[config.mk]
export PLATFORM = asap7
export DESIGN_NAME = rtc_bus_arbiter
export DESIGN_NICKNAME = d
export VERILOG_FILES = /design/src/rtl/rtc_bus_pkg.sv /design/src/rtl/rtc_phase_timer.sv /design/src/rtl/rtc_bus_arbiter.sv
export SDC_FILE = /design/constraint.sdc
export NUM_CORES = 1
export LEC_CHECK = 0
export BUFFER_PORTS_ARGS = -buffer_cell BUFx2_ASAP7_75t_R
export CORE_MARGIN = 1
export CORE_UTILIZATION = 55
export CORNER = TC
export DETAILED_ROUTE_END_ITERATION = 8
export GPL_TIMING_DRIVEN = 0
export PLACE_DENSITY = 0.82
export SETUP_SLACK_MARGIN = 5.0
export SLEW_MARGIN = 40
export SYNTH_ARGS = -nofsm -noshare
export SYNTH_HDL_FRONTEND = slang
export SYNTH_HIERARCHICAL = 1
export SYNTH_MINIMUM_KEEP_SIZE = 0
export SYNTH_SLANG_ARGS = --single-unit
[constraint.sdc]
# times in ps, capacitances in fF
create_clock -name clk -period 493 [get_ports clk]
set_clock_uncertainty 15 [all_clocks]
set_input_delay 98.6 -clock clk [delete_from_list [all_inputs] [get_ports clk]]
set_output_delay 98.6 -clock clk [all_outputs]
set_load 5 [all_outputs]
[src/rtl/rtc_bus_pkg.sv]
// Shared types and constants for the RTC bus arbiter.
package rtc_bus_pkg;

  localparam int DEFAULT_PHASE_CYCLES = 74;

  // Requester identifiers, in descending grant priority.
  localparam logic [1:0] ID_INIT = 2'd0;
  localparam logic [1:0] ID_WR   = 2'd1;
  localparam logic [1:0] ID_RD   = 2'd2;

  // One bus transaction: address phase (A_*) then data phase (D_*),
  // each split into setup / strobe / hold, followed by a one-cycle DONE.
  typedef enum logic [2:0] {
    IDLE     = 3'd0,
    A_SETUP  = 3'd1,
    A_STROBE = 3'd2,
    A_HOLD   = 3'd3,
    D_SETUP  = 3'd4,
    D_STROBE = 3'd5,
    D_HOLD   = 3'd6,
    DONE     = 3'd7
  } state_e;

  // Successor of a timed sub-phase once its timer expires.
  function automatic state_e next_phase(input state_e s);
    case (s)
      A_SETUP:  return A_STROBE;
      A_STROBE: return A_HOLD;
      A_HOLD:   return D_SETUP;
      D_SETUP:  return D_STROBE;
      D_STROBE: return D_HOLD;
      D_HOLD:   return DONE;
      default:  return IDLE;
    endcase
  endfunction

endpackage

[src/rtl/rtc_phase_timer.sv]
// Sub-phase timer: counts 1..PHASE_CYCLES and flags the last cycle.
module rtc_phase_timer #(
  parameter int CNT_W        = 12,
  parameter int PHASE_CYCLES = 74
) (
  input  logic clk_i,
  input  logic reset_i,
  input  logic clear_i,
  output logic expire_o
);

  localparam logic [CNT_W-1:0] CNT_ONE  = CNT_W'(1);
  localparam logic [CNT_W-1:0] CNT_LAST = CNT_W'(PHASE_CYCLES);

  logic [CNT_W-1:0] cnt_q;
  logic [CNT_W-1:0] cnt_d;

  // Next count: park at 1 while cleared, wrap to 1 after the last cycle.
  always_comb begin
    cnt_d = cnt_q + CNT_ONE;
    if (clear_i || (cnt_q == CNT_LAST)) begin
      cnt_d = CNT_ONE;
    end
  end

  // Counter register.
  always_ff @(posedge clk_i) begin
    if (reset_i) begin
      cnt_q <= CNT_ONE;
    end else begin
      cnt_q <= cnt_d;
    end
  end

  assign expire_o = !clear_i && (cnt_q == CNT_LAST);

endmodule

[src/rtl/rtc_bus_arbiter.sv]
// Fixed-priority arbiter and timed transaction engine for the RTC
// multiplexed address/data bus. Priority: init, then write, then read.
// Requests are levels sampled only in IDLE; the winner's address, data
// and direction are latched at the grant edge and the transaction runs
// to completion regardless of later request or operand changes.
module rtc_bus_arbiter
  import rtc_bus_pkg::*;
#(
  parameter int PHASE_CYCLES = DEFAULT_PHASE_CYCLES,
  parameter int CNT_W        = 12
) (
  input  logic       clk,
  input  logic       reset,
  input  logic       init_req,
  input  logic [7:0] init_addr,
  input  logic [7:0] init_data,
  input  logic       wr_req,
  input  logic [7:0] wr_addr,
  input  logic [7:0] wr_data,
  input  logic       rd_req,
  input  logic [7:0] rd_addr,
  output logic       init_done,
  output logic       wr_done,
  output logic       rd_done,
  output logic [7:0] rd_data,
  output logic       busy,
  output logic       cs_n,
  output logic       rd_n,
  output logic       wr_n,
  output logic       ad_sel,
  output logic [7:0] ad_out,
  output logic       ad_oe,
  input  logic [7:0] ad_in,
  output state_e     dbg_state_o
);

  state_e     state_q, state_d;
  logic [1:0] id_q, id_d;
  logic [7:0] addr_q, addr_d;
  logic [7:0] data_q, data_d;
  logic       wr_q, wr_d;          // 1 = write transaction, 0 = read

  logic       cs_n_q, cs_n_d;
  logic       rd_n_q, rd_n_d;
  logic       wr_n_q, wr_n_d;
  logic       ad_sel_q, ad_sel_d;
  logic       ad_oe_q, ad_oe_d;
  logic [7:0] ad_out_q, ad_out_d;
  logic [7:0] rd_data_q, rd_data_d;
  logic       busy_q, busy_d;
  logic       init_done_q, init_done_d;
  logic       wr_done_q, wr_done_d;
  logic       rd_done_q, rd_done_d;

  logic       timer_clear;
  logic       phase_expire;

  // The timer only runs inside the six timed sub-phases.
  assign timer_clear = (state_q == IDLE) || (state_q == DONE);

  rtc_phase_timer #(
    .CNT_W        (CNT_W),
    .PHASE_CYCLES (PHASE_CYCLES)
  ) u_timer (
    .clk_i    (clk),
    .reset_i  (reset),
    .clear_i  (timer_clear),
    .expire_o (phase_expire)
  );

  // Next state: grant in IDLE, step through sub-phases on timer expiry.
  always_comb begin
    state_d = state_q;
    id_d    = id_q;
    addr_d  = addr_q;
    data_d  = data_q;
    wr_d    = wr_q;
    case (state_q)
      IDLE: begin
        if (init_req) begin
          state_d = A_SETUP;
          id_d    = ID_INIT;
          addr_d  = init_addr;
          data_d  = init_data;
          wr_d    = 1'b1;
        end else if (wr_req) begin
          state_d = A_SETUP;
          id_d    = ID_WR;
          addr_d  = wr_addr;
          data_d  = wr_data;
          wr_d    = 1'b1;
        end else if (rd_req) begin
          state_d = A_SETUP;
          id_d    = ID_RD;
          addr_d  = rd_addr;
          wr_d    = 1'b0;
        end
      end
      DONE: begin
        state_d = IDLE;
      end
      default: begin
        if (phase_expire) begin
          state_d = next_phase(state_q);
        end
      end
    endcase
  end

  // Pin values for the coming cycle, derived from the next state so that
  // every output leaves a flop aligned with its state.
  always_comb begin
    cs_n_d      = 1'b1;
    rd_n_d      = 1'b1;
    wr_n_d      = 1'b1;
    ad_sel_d    = 1'b0;
    ad_oe_d     = 1'b0;
    ad_out_d    = 8'h00;
    busy_d      = (state_d != IDLE);
    init_done_d = 1'b0;
    wr_done_d   = 1'b0;
    rd_done_d   = 1'b0;
    rd_data_d   = rd_data_q;
    // Capture the RTC's read byte on the final strobe cycle.
    if ((state_q == D_STROBE) && phase_expire && !wr_q) begin
      rd_data_d = ad_in;
    end
    case (state_d)
      A_SETUP, A_STROBE, A_HOLD: begin
        cs_n_d   = 1'b0;
        ad_sel_d = 1'b1;
        ad_oe_d  = 1'b1;
        ad_out_d = addr_d;
        wr_n_d   = (state_d != A_STROBE);
      end
      D_SETUP, D_STROBE, D_HOLD: begin
        cs_n_d = 1'b0;
        if (wr_d) begin
          ad_oe_d  = 1'b1;
          ad_out_d = data_d;
          wr_n_d   = (state_d != D_STROBE);
        end else begin
          rd_n_d   = (state_d != D_STROBE);
        end
      end
      DONE: begin
        init_done_d = (id_d == ID_INIT);
        wr_done_d   = (id_d == ID_WR);
        rd_done_d   = (id_d == ID_RD);
      end
      default: begin
      end
    endcase
  end

  // State, latched operands and registered outputs.
  always_ff @(posedge clk) begin
    if (reset) begin
      state_q     <= IDLE;
      id_q        <= ID_INIT;
      addr_q      <= 8'h00;
      data_q      <= 8'h00;
      wr_q        <= 1'b0;
      cs_n_q      <= 1'b1;
      rd_n_q      <= 1'b1;
      wr_n_q      <= 1'b1;
      ad_sel_q    <= 1'b0;
      ad_oe_q     <= 1'b0;
      ad_out_q    <= 8'h00;
      rd_data_q   <= 8'h00;
      busy_q      <= 1'b0;
      init_done_q <= 1'b0;
      wr_done_q   <= 1'b0;
      rd_done_q   <= 1'b0;
    end else begin
      state_q     <= state_d;
      id_q        <= id_d;
      addr_q      <= addr_d;
      data_q      <= data_d;
      wr_q        <= wr_d;
      cs_n_q      <= cs_n_d;
      rd_n_q      <= rd_n_d;
      wr_n_q      <= wr_n_d;
      ad_sel_q    <= ad_sel_d;
      ad_oe_q     <= ad_oe_d;
      ad_out_q    <= ad_out_d;
      rd_data_q   <= rd_data_d;
      busy_q      <= busy_d;
      init_done_q <= init_done_d;
      wr_done_q   <= wr_done_d;
      rd_done_q   <= rd_done_d;
    end
  end

  assign cs_n        = cs_n_q;
  assign rd_n        = rd_n_q;
  assign wr_n        = wr_n_q;
  assign ad_sel      = ad_sel_q;
  assign ad_oe       = ad_oe_q;
  assign ad_out      = ad_out_q;
  assign rd_data     = rd_data_q;
  assign busy        = busy_q;
  assign init_done   = init_done_q;
  assign wr_done     = wr_done_q;
  assign rd_done     = rd_done_q;
  assign dbg_state_o = state_q;

endmodule

== Word-level counts from Yosys, hierarchy flattened ==
Cells that the tools add are included.
Word-level totals
  register bits: 59
  output and inout port bits: 28
  logic and storage cells: 84
Cells by class
  $add $sub $neg: 1
  equality and inequality tests: 19
  mux-type cells: 29
  bitwise operators: 2
  reductions and logical operators: 16
Operators with widths (number)
  two-way mux 8 bit: 8
  equality test 3 bit, second input constant: 8
  case mux 3 bit (6 select lines): 1
  case mux 8 bit (2 select lines): 1
  adder 12 x 1 -> 12 bit, second input constant: 1
  equality test 12 x 7 -> 1 bit, second input constant: 1
  equality test 3 x 2 -> 1 bit, second input constant: 4
  two-way mux 3 bit: 4
  OR reduction 3 bit: 3
  two-way mux 1 bit: 8
  two-way mux 2 bit: 4
  equality test 3 x 1 -> 1 bit, second input constant: 2
  case mux 3 bit (2 select lines): 1
  OR reduction 6 bit: 1
  case mux 1 bit (2 select lines): 2
  OR reduction 2 bit: 2
  logical AND 1 bit: 3
  logical NOT 3 bit: 1
  != test 3 x 2 -> 1 bit, second input constant: 1
  != test 3 bit, second input constant: 1
  nonzero test 3 bit: 1
  equality test 2 x 1 -> 1 bit, second input constant: 1
  equality test 2 bit, second input constant: 1
  logical NOT 1 bit: 2
  other kinds (3): 5

== Longest topological paths before layout ==
Gate-level depths: netlist (run 1).
  word-level depth: 10
  depth in mapped cells: 12
  depth with buffers taken out: 9

== By module ==
Netlist (run 1), hierarchy kept.
Modules (own cells, without submodules)
  rtc_bus_arbiter: times used 1, cells an instance 309, area an instance 37.675 um^2, sequential area each 13.705 um^2
  rtc_phase_timer: times used 1, cells an instance 60, area an instance 7.975 um^2, sequential area each 3.499 um^2

== Worst setup path before layout (run 1) ==
OpenSTA, ideal clock, no wires.
  path type: reg-to-reg
  from: register u_timer.cnt_q[0]
  to: register rd_data_q[5], in the netlist rd_data[5]
  library setup time: 20.1 ps
  arrival time: 355.7 ps
  data required time: 457.9 ps
  setup slack: 102.2 ps
  cell stages (with the launch flop): 13
  path buffers: 3
  cell sequence: DFFHQNx1 INVx1 OR4x1 OR3x1 NOR2x1 BUFx3 INVx1 OR3x1 OR3x1 BUFx3 BUFx4f NAND2x1 OA211x2
On the way
  longest elaborated chain between the ends: 4
Ends and longest elaborated chain
  from (decl): line rtc_phase_timer.sv:15  | logic [CNT_W-1:0] cnt_q;
  from (signal assigned): line rtc_phase_timer.sv:31  | cnt_q <= cnt_d;
  equality test 12 x 7 -> 1 bit: line rtc_phase_timer.sv:35  | assign expire_o = !clear_i && (cnt_q == CNT_LAST);
  logical AND 1 bit: line rtc_phase_timer.sv:35
  via phase_expire: line rtc_bus_arbiter.sv:56  | logic phase_expire;
  logical AND 1 bit (2 in series): line rtc_bus_arbiter.sv:125  | if ((state_q == D_STROBE) && phase_expire && !wr_q) begin
  to (signal assigned): line rtc_bus_arbiter.sv:187  | rd_data_q <= rd_data_d;
  to (decl): line rtc_bus_arbiter.sv:49  | logic [7:0] rd_data_q, rd_data_d;
The timed path passes the listed nets, and every way through them passes these cells.
A chain may end at the register's enable or synchronous reset.

== Final worst setup path (run 1) ==
  from: register u_timer.cnt_q[0]
  to: register rd_data_q[6], in the netlist rd_data[6]
Same word-level chain as after synthesis.

==> results of run 1 <==
## area by class of cell
class / instances / area, µm² / share of cell area [%]
flip-flops and latches: 59 / 17.2 / 31.4
plain buffers: 24 / 2.22 / 4.05
well taps: 66 / 1.92 / 3.52
multi-input cells: 229 / 23.7 / 43.3
inverters: 57 / 2.52 / 4.61
clock buffers: 13 / 1.25 / 2.29
repair buffers: 78 / 5.69 / 10.4
clock inverters: 3 / 0.219 / 0.400
## per-stage QoR
stage | utilization (%) | power [W]
finish | 67.7 | 0.000313
floorplan | - | 0.000208
detailed placement | 65.9 | 0.000224
global route | 67.7 | 0.000321
global placement | 65.9 | 0.000224
CTS | 67.7 | 0.000314
## kinds of logic after synthesis
group,count (synthesis),share of synthesized area (%)
AO/OA/AOI/OAI,85,22.1
flip-flops,59,37.7
XOR/XNOR,4,1.47
buffers and inverters,81,10.4
AND/OR/NAND/NOR,140,28.3
## worst min path at each step
| stage | startpoint | to | cells after the start |
|---|---|---|---|
| global placement | addr_q[1] | addr_q[1] | 2 |
| detailed placement | addr_q[1] | addr_q[1] | 2 |
| finish | ad_in[5] | rd_data[5] | 2 |
| global route | ad_in[5] | rd_data[5] | 2 |
| floorplan | addr_q[1] | addr_q[1] | 2 |
| CTS | ad_in[5] | rd_data[5] | 2 |
## power by group
| group | internal [W] | switching (W) |
|---|---|---|
| combinational | 0.0000301 | 0.0000355 |
| sequential | 0.000150 | 0.00000269 |
| clock | 0.0000431 | 0.0000522 |
## sequential cells by signal, indices dropped and copies added, names as in the netlist, 2 cells and up
register,cells
u_timer/cnt_q,12
rd_data,8
data_q,8
dbg_state_o,3
ad_out,8
addr_q,8
id_q,2
## per-layer routing
layer	track usage [%]	vias to the layer above	part of all wire, %
M1	-	1386	-
M5	3.31	0	5.2
M7	0	-	0
M4	4.24	55	13
M3	16.5	207	45
M2	19.9	1663	37
M6	0	0	0
## synthesized netlist by cell type
master     n  share of area (%)
BUFx2     12                1.9
XNOR2x2    1               0.35
XNOR2x1    2               0.77
OR3x1     23                4.4
AO221x1    1               0.32
NOR3x1     3                1.1
AO22x1     1               0.29
NAND2x1   44                8.4
INVx2      2               0.26
AND2x2    11                2.1
XOR2x2     1               0.35
DFFHQNx1  59                 38
AND3x2     2               0.45
OA211x2   12                3.1
AND3x1     9                1.7
NOR2x1    24                4.6
OA21x2    23                5.1
OR2x2      9                1.7
BUFx3      5               0.96
OR5x1      1               0.26
AND5x1     1               0.26
OA22x2    10                3.2
INVx1     55                5.3
BUFx4f     4                1.0
BUFx6f     3               0.96
OAI21x1    6                1.5
AOI21x1   14                3.6
AO31x2     4                2.0
OR4x1     11                2.5
NAND3x2    1               0.64
AND4x1     1               0.22
AO21x1    13                2.5
OA31x2     1               0.48
## critical path, cell delays in order (launching register included)
cell	delay [ps]
DFFHQNx1	72
INVx1	20
OR4x1	46
OR3x1	33
NOR2x1	11
BUFx3	25
INVx1	16
OR3x1	34
OR3x1	30
BUFx3	27
BUFx4f	28
NAND2x1	12
OA211x2	28
==> results.cfg, run 1 <==
[logic_synthesis]
netlist_area_um2 = 45.7
syn_avg_cell_area_um2 = 0.124
synthesis.nets = 422
synth_cells = 369
yosys_warnings = 33
ys_types = 33
ys_seq_area_share_pct = 37.7
ys_ff_latch = 59

[layout]
layout-drive-gt1-share_pct = 42.1
mostFrequentLayoutCells = 100 x BUFx2, 59 x DFFHQNx1, 55 x INVx1
finalInstanceArea_um2 = 54.7
antennaDiodeCount = 0
final_nets = 511
nFillCells = 454
syn2layout_area_growth_pct = 19.9
layoutNonFillerInstCount = 529
mostFrequentLayoutCell = BUFx2

[grt]
grt_pass1_vias = 3227
grt_max_degree = 11
grt_overflow = 0
grt_pass1_wl_um = 1420
track_usage_pct = 8.96

[critical_path]
crit_end = rd_data[6]
endpoint_kind = register
r2r_end = rd_data[6]
reg2regPathDepth = 12
worstSetupPathType = register to register
required_ps = 529
cp_max_fo = 10
crit_start = u_timer/cnt_q[0]
startpoint_type = register
rr_startpoint = u_timer/cnt_q[0]
worstPathArrival_ps = 445
r2r_slack_ps = 84

[sta]
min_period_ps = 409
period_share_pct = 82.9
worst_hold_slack_ps = 47.4
max_slew.worst_pin.slew_ps = 87.2
setup_violations = 0
rsz0062_at_grt = no
slew_viol_final = 0
fmax_ghz = 2.45
hold_violations = 0
timing.slew.headroom_pct = 72.8
fin_tns_setup_ps = 0
finalWorstSetupSlack_ps = 84.2

[clock_tree]
ctsHoldBuffers = 0
cts_root_buf = BUFx2
cts_tree = done
path_clk_slew_ps = 31
cts_setup_buffers = 0
insertion_delay_ps = 63
cts_resized = 0
h-tree-depth = 3
cts_buffer_depth = 2
cts_buffers = 9
cts.sinks = 59

[floorplan]
start_util_pct = 56.5
coreArea_um2 = 80.8
rows = 33
io_pins = 81
die_area_um2 = 123
die_w_um = 11.1
dieHeight_um = 11.1

[power_and_ir_drop]
leakage_nw = 48.0
p_per_area_nw_per_um2 = 5730
ir_drop_v = 0.00187

[detailed_routing]
wire_per_inst_um = 1.64
wl_m2_um = 321
wl_m3_um = 390
via_per_inst = 6.26
routed-via-count = 3311
dr_wl_m4_um = 111
antenna_left = 0
drtIter0Drc = 69
drcViolationCount = 0
drt-pass1-iter-count = 4
wl_um = 868

[placed_design]
placed_cell_area_um2 = 53.3
hpwl_um = 678
placedCellCount = 513
routabilityCongestion = 0.578
place_ws_ps = 84.7
io_buffer_count = 78

[hold_path]
min_path_type = input port to register

[flow_run]
maxCapViolCount = 0

[status]
status = finished clean
Power figures use the tool's default switching activity.
==> inputs of run 2 (changes only) <==
ABC_AREA = 1   (was not set)
CORE_UTILIZATION = 56   (was 55)
clock period = 397 ps   (was 493 ps; I/O delays follow)
==> results.cfg, run 2 <==
[logic_synthesis]
synth_cells = 392
synthFlopType = DFFHQNx1
synthArstFlopShare_pct = 0
synthesis.nets = 445
yosysMostFrequentCell = INVx1
synthTopCellsByArea = DFFHQNx1 35%, NOR2x1 9.4%, NAND2x1 6.4%, INVx1 5.6%, AOI21x1 5.2%
netlist_area_um2 = 49.5
yosys-top-cells-count = 63 x INVx1, 59 x DFFHQNx1, 53 x NOR2x1
ys_types = 36
ys_seq_area_share_pct = 34.7
yosys_warnings = 33
syn_avg_cell_area_um2 = 0.126
synth_top_cell_area_share_pct = 34.7
yosys.area.top_type = DFFHQNx1
ys_ff_latch = 59

[detailed_routing]
drt-pass1-iter-count = 2
via_per_inst = 5.97
wl_m3_um = 402
wire_per_inst_um = 1.56
drtIter0Drc = 39
dr_wl_m4_um = 80
antenna_left = 0
top_layer_used = M5
routed-via-count = 3324
wl_m2_um = 347
wl_um = 868
drcViolationCount = 0

[sta]
max_slew.worst_pin.slew_ps = 101
period_share_pct = 94.2
timing.slew.headroom_pct = 68.6
fmax_ghz = 2.67
rsz0062_at_grt = no
min_period_ps = 374
fin_tns_setup_ps = 0
hold_violations = 0
setup_violations = 0
slew_viol_final = 0

[placed_design]
routabilityCongestion = 0.516
hpwl_um = 686
placedCellCount = 538
io_buffer_count = 78

[clock_tree]
cts_root_buf = BUFx2
cts_buffers = 9
cts.sinks = 59
path_clk_slew_ps = 33
cts_buffer_depth = 2
h-tree-depth = 3
insertion_delay_ps = 62
cts_tree = done

[floorplan]
coreArea_um2 = 85.8
start_util_pct = 57.8
rows = 34
die_w_um = 11.4
dieHeight_um = 11.4
die_area_um2 = 130
io_pins = 81

[critical_path]
rr_startpoint = dbg_state_o[0]
startpoint_type = register
r2r_slack_ps = 23
required_ps = 431
worstPathArrival_ps = 408
worstSetupPathType = register to register
reg2regPathDepth = 13
r2r_end = wr_n
endpoint_kind = register
cp_max_fo = 10
crit_start = dbg_state_o[0]

[layout]
regMostFlops = u_timer/cnt_q
final_nets = 537
fin_util_pct = 70.4
layout-drive-gt1-share_pct = 40.5
syn2layout_area_growth_pct = 22.0
mostFrequentLayoutCell = BUFx2
antennaDiodeCount = 0
largest_reg_flops = 12
layoutNonFillerInstCount = 557
mostFrequentLayoutCells = 94 x BUFx2, 63 x INVx1, 58 x DFFHQNx1

[grt]
grt_max_degree = 12
track_usage_pct = 8.35
grt_pass1_vias = 3370
grt_pass1_wl_um = 1440
grt_overflow = 0

[hold_path]
min-delay-start = reset
whs_endpoint = dbg_state_o[2]
min_path_type = input port to register
min_delay_path_depth = 2

[status]
status = finished clean

[power_and_ir_drop]
p_per_area_nw_per_um2 = 8300
ir_drop_v = 0.00269
leakage_nw = 52.5

[flow_run]
maxCapViolCount = 0
==> run 2: changes by cell type in the layout (fill, tap and decap cells not counted), moves of 9 or more <==
cell,before,now
NOR2x1,24,53
OR3x1,23,1
OA211x2,12,0
AND2x2,11,22
AOI22x1,0,10
OA22x2,10,0
OAI21x1,6,16
OR4x1,11,1
AND3x1,9,0
AO21x1,13,4
NOR2x2,0,9
==> run 2: cell families (layout without fill, tap and decap cells) <==
kind of cell,after synthesis,count (layout),synth area share [%]
buf+inv,91,188,11.0
xor+xnor,8,8,2.62
flops,59,59,34.7
simple gates,145,145,29.6
compound gates,89,89,22.0
==> run 2: final cells by class <==
| cell class | instances | area, µm² |
|---|---|---|
| clock inverters | 1 | 0.0729 |
| plain buffers | 17 | 1.97 |
| repair buffers | 81 | 5.95 |
| well taps | 68 | 1.98 |
| inverters | 74 | 3.50 |
| multi-input cells | 242 | 27.0 |
| clock buffers | 15 | 2.73 |
| fillers | 453 | 25.4 |
| flip-flops and latches | 59 | 17.2 |
==> run 2: how the worst max path moves through the flow <==
stage                endpoint  slack, ps  depth (start not counted)
floorplan                wr_n         35                         12
global placement         wr_n         14                         11
detailed placement  ad_out[4]         11                         11
CTS                 ad_out[1]          9                         11
global route        ad_out[7]          7                         13
finish                   wr_n         23                         13
==> run 2: metal layers <==
layer / vias up / global-route usage (%)
M6: 0 / 0
M5: 0 / 3.17
M3: 157 / 15.8
M2: 1725 / 18.4
M4: 41 / 3.67
M7: - / 0
M1: 1401 / -
==> run 2: power by group <==
part | switching, W | internal, W | leakage [nW]
Clock | 0.0000694 | 0.000138 | 4.00
Combinational | 0.0000607 | 0.0000407 | 35.3
Sequential | 0.00000444 | 0.000188 | 13.2
Total | 0.000135 | 0.000367 | 52.5
==> run 2: worst max-delay path: stages, from the launching register on <==
cell and delay [ps]:
DFFHQNx1 58, BUFx6f 27, NOR2x1 22, NAND2x2 17, NAND2x2 21, NOR3x2 25
NAND2x2 22, XOR2x1 28, NOR2x1 25, INVx2 17, AOI21x1 18, BUFx6f 27
AND2x4 22, OAI21x1 11
==> run 2: what timing repair did <==
item | CTS | global route
endpoints found under the setup margin | 0 | 9
resized for setup | 0 | 2
hold buffers | 0 | 0
setup buffers | 0 | 3
==> run 2: through the flow <==
stage          setup slack, ps  power, W  instance area, µm²  hold slack, ps
6_report                  23.0  0.000501                60.4            24.7
5_1_grt                   7.02  0.000512                60.4            21.3
4_1_cts                   9.47  0.000502                60.0            23.8
3_5_place_dp              11.0  0.000301                57.2            52.6
3_3_place_gp              14.4  0.000300                57.2            52.6
2_1_floorplan             34.9  0.000281                49.5            53.4
